[src/rtl/dt_mode_ctrl.sv]
// dT source controller: sequences the internal estimator (init, warm-up, stale
// detection) and selects between the external dT and the estimator output.
module dt_mode_ctrl #(
  parameter int WARM_SAMPLES = 4,
  parameter int TIMEOUT_CYC  = 1024,
  parameter int CW           = 16
) (
  input  logic       clk,
  input  logic       rst,
  input  logic       enable,
  input  logic       dt_mode,
  input  logic       t_valid,
  input  logic [7:0] T_in,
  input  logic [7:0] dT_ext,
  input  logic       dT_ext_valid,
  input  logic [7:0] est_dT,
  input  logic       est_valid,
  output logic [7:0] est_T,
  output logic       est_init,
  output logic [7:0] dT_out,
  output logic       dT_valid,
  output logic [1:0] state,
  output logic       stale
);

  typedef enum logic [1:0] {
    IDLE = 2'd0,
    WARM = 2'd1,
    RUN  = 2'd2
  } state_t;

  localparam logic [7:0]    WARM_LAST = 8'(WARM_SAMPLES - 1);
  localparam logic [CW-1:0] TO_LAST   = CW'(TIMEOUT_CYC - 1);
  localparam bit            TO_EN     = (TIMEOUT_CYC != 0);

  state_t        state_reg, state_next;
  logic [7:0]    est_t_reg, est_t_next;
  logic          est_init_reg, est_init_next;
  logic [7:0]    dt_out_reg, dt_out_next;
  logic          dt_valid_reg, dt_valid_next;
  logic          stale_reg, stale_next;
  logic [7:0]    warm_cnt_reg, warm_cnt_next;
  logic [CW-1:0] to_cnt_reg, to_cnt_next;

  always_ff @(posedge clk) begin
    if (rst) begin
      state_reg    <= IDLE;
      est_t_reg    <= '0;
      est_init_reg <= 1'b0;
      dt_out_reg   <= '0;
      dt_valid_reg <= 1'b0;
      stale_reg    <= 1'b0;
      warm_cnt_reg <= '0;
      to_cnt_reg   <= '0;
    end else begin
      state_reg    <= state_next;
      est_t_reg    <= est_t_next;
      est_init_reg <= est_init_next;
      dt_out_reg   <= dt_out_next;
      dt_valid_reg <= dt_valid_next;
      stale_reg    <= stale_next;
      warm_cnt_reg <= warm_cnt_next;
      to_cnt_reg   <= to_cnt_next;
    end
  end

  always_comb begin
    state_next    = state_reg;
    est_t_next    = est_t_reg;
    est_init_next = 1'b0;
    dt_out_next   = dt_out_reg;
    dt_valid_next = 1'b0;
    stale_next    = stale_reg;
    warm_cnt_next = warm_cnt_reg;
    to_cnt_next   = to_cnt_reg;

    if (!enable) begin
      state_next = IDLE;
    end else if (!dt_mode) begin
      // External path: abort wins over any same-cycle sample.
      state_next    = IDLE;
      dt_out_next   = dT_ext;
      dt_valid_next = dT_ext_valid;
    end else begin
      unique case (state_reg)
        IDLE: begin
          if (t_valid) begin
            est_t_next    = T_in;
            est_init_next = 1'b1;
            stale_next    = 1'b0;
            warm_cnt_next = '0;
            state_next    = WARM;
          end
        end
        WARM: begin
          if (t_valid) begin
            est_t_next    = T_in;
            warm_cnt_next = warm_cnt_reg + 8'd1;
            if (warm_cnt_reg == WARM_LAST) begin
              state_next  = RUN;
              to_cnt_next = '0;
            end
          end
        end
        RUN: begin
          dt_out_next   = est_dT;
          dt_valid_next = est_valid;
          if (t_valid) begin
            est_t_next  = T_in;
            to_cnt_next = '0;
          end else begin
            if (to_cnt_reg != '1)
              to_cnt_next = to_cnt_reg + 1'b1;
            // A sample arriving on the expiry cycle takes the branch above.
            if (TO_EN && (to_cnt_reg == TO_LAST)) begin
              stale_next    = 1'b1;
              dt_valid_next = 1'b0;
              state_next    = IDLE;
            end
          end
        end
        default: state_next = IDLE;
      endcase
    end
  end

  assign state    = state_reg;
  assign est_T    = est_t_reg;
  assign est_init = est_init_reg;
  assign dT_out   = dt_out_reg;
  assign dT_valid = dt_valid_reg;
  assign stale    = stale_reg;

endmodule

[config.mk]
export PLATFORM = asap7
export DESIGN_NAME = dt_mode_ctrl
export DESIGN_NICKNAME = d
export VERILOG_FILES = /design/src/rtl/dt_mode_ctrl.sv
export SDC_FILE = /design/constraint.sdc
export NUM_CORES = 1
export LEC_CHECK = 0
export BUFFER_PORTS_ARGS = -buffer_cell BUFx3_ASAP7_75t_R
export CAP_MARGIN = 20
export CORE_ASPECT_RATIO = 0.7
export CORE_MARGIN = 1.5
export CORE_UTILIZATION = 52
export CORNER = BC
export CTS_BUF_LIST = BUFx16f_ASAP7_75t_R
export DETAILED_ROUTE_END_ITERATION = 8
export GPL_ROUTABILITY_DRIVEN = 0
export PLACE_DENSITY = 0.77
export SYNTH_ARGS = -nofsm -noshare
export SYNTH_HDL_FRONTEND = slang
export SYNTH_SLANG_ARGS = --single-unit
[constraint.sdc]
# times in ps, capacitances in fF
create_clock -name clk -period 240 [get_ports clk]
set_clock_uncertainty 5 [all_clocks]
set_input_delay 48 -clock clk [delete_from_list [all_inputs] [get_ports clk]]
set_output_delay 48 -clock clk [all_outputs]
set_load 2 [all_outputs]
==> impl_metrics.csv <==
group,metric,value,unit
power,pwr-share-seq,43.3,%
logic_synthesis,yosys.area.top_type,"DFFHQNx1",
sta,maxSlewViolCount,0,
setup_path,path_buf_inv,2,
logic_synthesis,synth-seq-cells,45,
power,pwr-share-clk,45.1,%
setup_path,end_kind,"register",
setup_path,crit_top_cell,"OA211x2",
sta,rsz0062_at_grt,"false",
global_routing,grt_usage,7.05,%
detailed_routing,drcViolationCount,0,
global_routing,grt_pass1_wl,1170,um
logic_synthesis,synthesis.nets,323,
clock_tree,clock_path_buffers,2,
die,rows,25,
sta,fin_ws,21.9,ps
power,pwr-share-comb,11.7,%
die,dieArea,127,sq um
finish,nNetsFinal,380,
power,power_density,16100,nW/um^2
logic_synthesis,synth_cell_types,29,
sta,hold_viol,0,
sta,finalSetupTns,0,ps
finish,postLayoutCoreUtil,64.9,%
place,pre_cts_slack,13.1,ps
place,port_buffers,51,
detailed_routing,vias,2768,
detailed_routing,drt_wl_total,737,um
setup_path,slowest_delay,55,ps
finish,syn_to_final_growth,22.0,%
die,die_y,9.88,um
global_routing,grt_max_degree,26,
setup_path,critPathTopFamily,"compound AO/OA/AOI/OAI gates",
hold_path,min-delay-path-class,"in2reg",
place,place_hpwl,559,um
die,core-area,66.0,sq um
setup_path,worstPathArrival,236,ps
power,switching_share,22.8,%
sta,fmax,4580,MHz
setup_path,start_kind,"register",
sta,finalSetupViolCount,0,
logic_synthesis,avgSynthCellArea,0.120,sq um
outcome,status,"finished clean",
sta,worst_pin_slew,86.7,ps
clock_tree,cts_root_buffer,"BUFx16f",
finish,largest_reg_flops,16,
sta,max_slew_margin,72.9,%
clock_tree,postCtsSetupRepairBufs,0,
finish,n_antenna_cell,0,
clock_tree,cts_tree,"done",
setup_path,worst_path_max_delay_cell,"DFFHQNx1",
clock_tree,cts_resized,0,
logic_synthesis,ys_warn_count,1,
finish,layout_common_cells,"BUFx3 (68), DFFHQNx1 (45), INVx1 (38)",
clock_tree,ctsHtreeMaxLevel,2,
detailed_routing,wire_per_inst,1.84,um
finish,final_common_cell,"BUFx3",
power,p_switching,157,uW
detailed_routing,drt-pass1-iter-count,2,
global_routing,grt_pass1_vias,2448,
sta,finalCriticalPeriod,218,ps
die,start_util,53.2,%
detailed_routing,ant_nets,0,
finish,nFillCells,367,
clock_tree,insertion_delay,33,ps
clock_tree,cts_sinks,45,
power,internal-power,531,uW
setup_path,crit_fanout,14,
die,fp.dieW,12.8,um
power,leakagePower,0.0286,uW
logic_synthesis,synthTopCellsByArea,"DFFHQNx1 (37%), OA211x2 (7.3%), NOR2x1 (6.2%)",
sta,finalCritPeriodShare,90.9,%
logic_synthesis,synthCells,292,
clock_tree,clk_pin_slew,13,ps
detailed_routing,drtIter0Drc,84,
setup_path,crit_required,258,ps
setup_path,path_class,"reg2reg",
detailed_routing,drt-vias-per-instance,6.92,
logic_synthesis,yosysSeqAreaShare,37.4,%
job,cap_violations,0,
setup_path,crit_chain,"INVx2 > OA211x2 > AO32x1 > BUFx3 > NOR3x1 > OA211x2",
power,peakVddDrop,6.66,mV
logic_synthesis,yosysTopAreaCellShare,37.4,%
die,ios,52,
clock_tree,numCtsBuffers,5,
logic_synthesis,netlist_area,35.1,sq um
global_routing,overflow,0,
finish,drive_gt1_share,39.4,%
clock_tree,ctsHoldBuffers,0,
[final cells by class]
type                    instances  area, sq um  share of cell area, %
clock buffers                   5         1.60                   3.75
clock inverters                 3        0.175                  0.409
inverters                      38         1.68                   3.92
multi-input cells             191         18.8                   44.0
flip-flops and latches         45         13.1                   30.6
well taps                      50         1.46                   3.40
repair buffers                 68         5.95                   13.9
[power by group through the flow]
stage / Clock, uW / Sequential, uW / Combinational (uW)
2_1_floorplan: 0 / 305 / 50.1
3_3_place_gp: 0 / 305 / 79.5
3_5_place_dp: 0 / 306 / 80.0
4_1_cts: 311 / 299 / 80.4
5_1_grt: 318 / 298 / 83.5
6_report: 310 / 298 / 80.3
[layer usage]
layer | vias up | routed length (um) | track usage [%]
M5 | 0 | 24 | 1.89
M1 | 1115 | - | -
M3 | 178 | 316 | 12.3
M7 | - | 0 | 0
M4 | 35 | 65 | 1.97
M2 | 1440 | 330 | 18.1
M6 | 0 | 0 | 0
[cell usage after synthesis (all sizes together)]
| master | number |
|---|---|
| OA211 | 22 |
| BUF | 18 |
| OR2 | 4 |
| AOI221 | 1 |
| AO32 | 7 |
| XOR2 | 1 |
| DFFHQN | 45 |
| OR5 | 3 |
| OA21 | 8 |
| NOR2 | 25 |
| AND4 | 5 |
| AND5 | 2 |
| AO221 | 1 |
| AND2 | 21 |
| OAI21 | 4 |
| AND3 | 16 |
| OR4 | 5 |
| AO21 | 25 |
| INV | 38 |
| NAND2 | 18 |
| NOR3 | 2 |
| AOI21 | 3 |
| XNOR2 | 1 |
| OR3 | 16 |
| AO211 | 1 |
[kinds of logic (layout without fill, tap and decap cells)]
| group | after synthesis | in the layout | synth area share [%] |
|---|---|---|---|
| simple gates | 117 | 117 | 30.4 |
| xor+xnor | 2 | 2 | 0.914 |
| compound gates | 72 | 72 | 22.3 |
| flops | 45 | 45 | 37.4 |
| buf+inv | 56 | 114 | 8.97 |
[worst register-to-register path: stages, from the launching register on]
cell and delay, ps:
DFFHQNx1 55, INVx2 17, OA211x2 24, AO32x1 51, BUFx3 29, NOR3x1 7, OA211x2 21
[per-stage QoR]
stage          instance area [sq um]  hold slack (ps)  power (uW)  std cells
2_1_floorplan                   35.1             35.1         355        292
3_3_place_gp                    41.0             37.3         385        392
3_5_place_dp                    41.0             38.8         386        392
4_1_cts                         42.8             30.1         690        400
5_1_grt                         42.8             28.4         700        400
6_report                        42.8             28.2         688        400
[worst paths after layout]
path,startpoint,end,slack (ps),depth (start not counted)
worst max register to register,state[1],to_cnt_reg[7],22,6
worst max-delay path,state[1],to_cnt_reg[7],22,6
worst min-delay path,T_in[6],est_T[6],28,2
worst min register to register,to_cnt_reg[11],to_cnt_reg[11],40,1
Power figures use the tool's default switching activity.
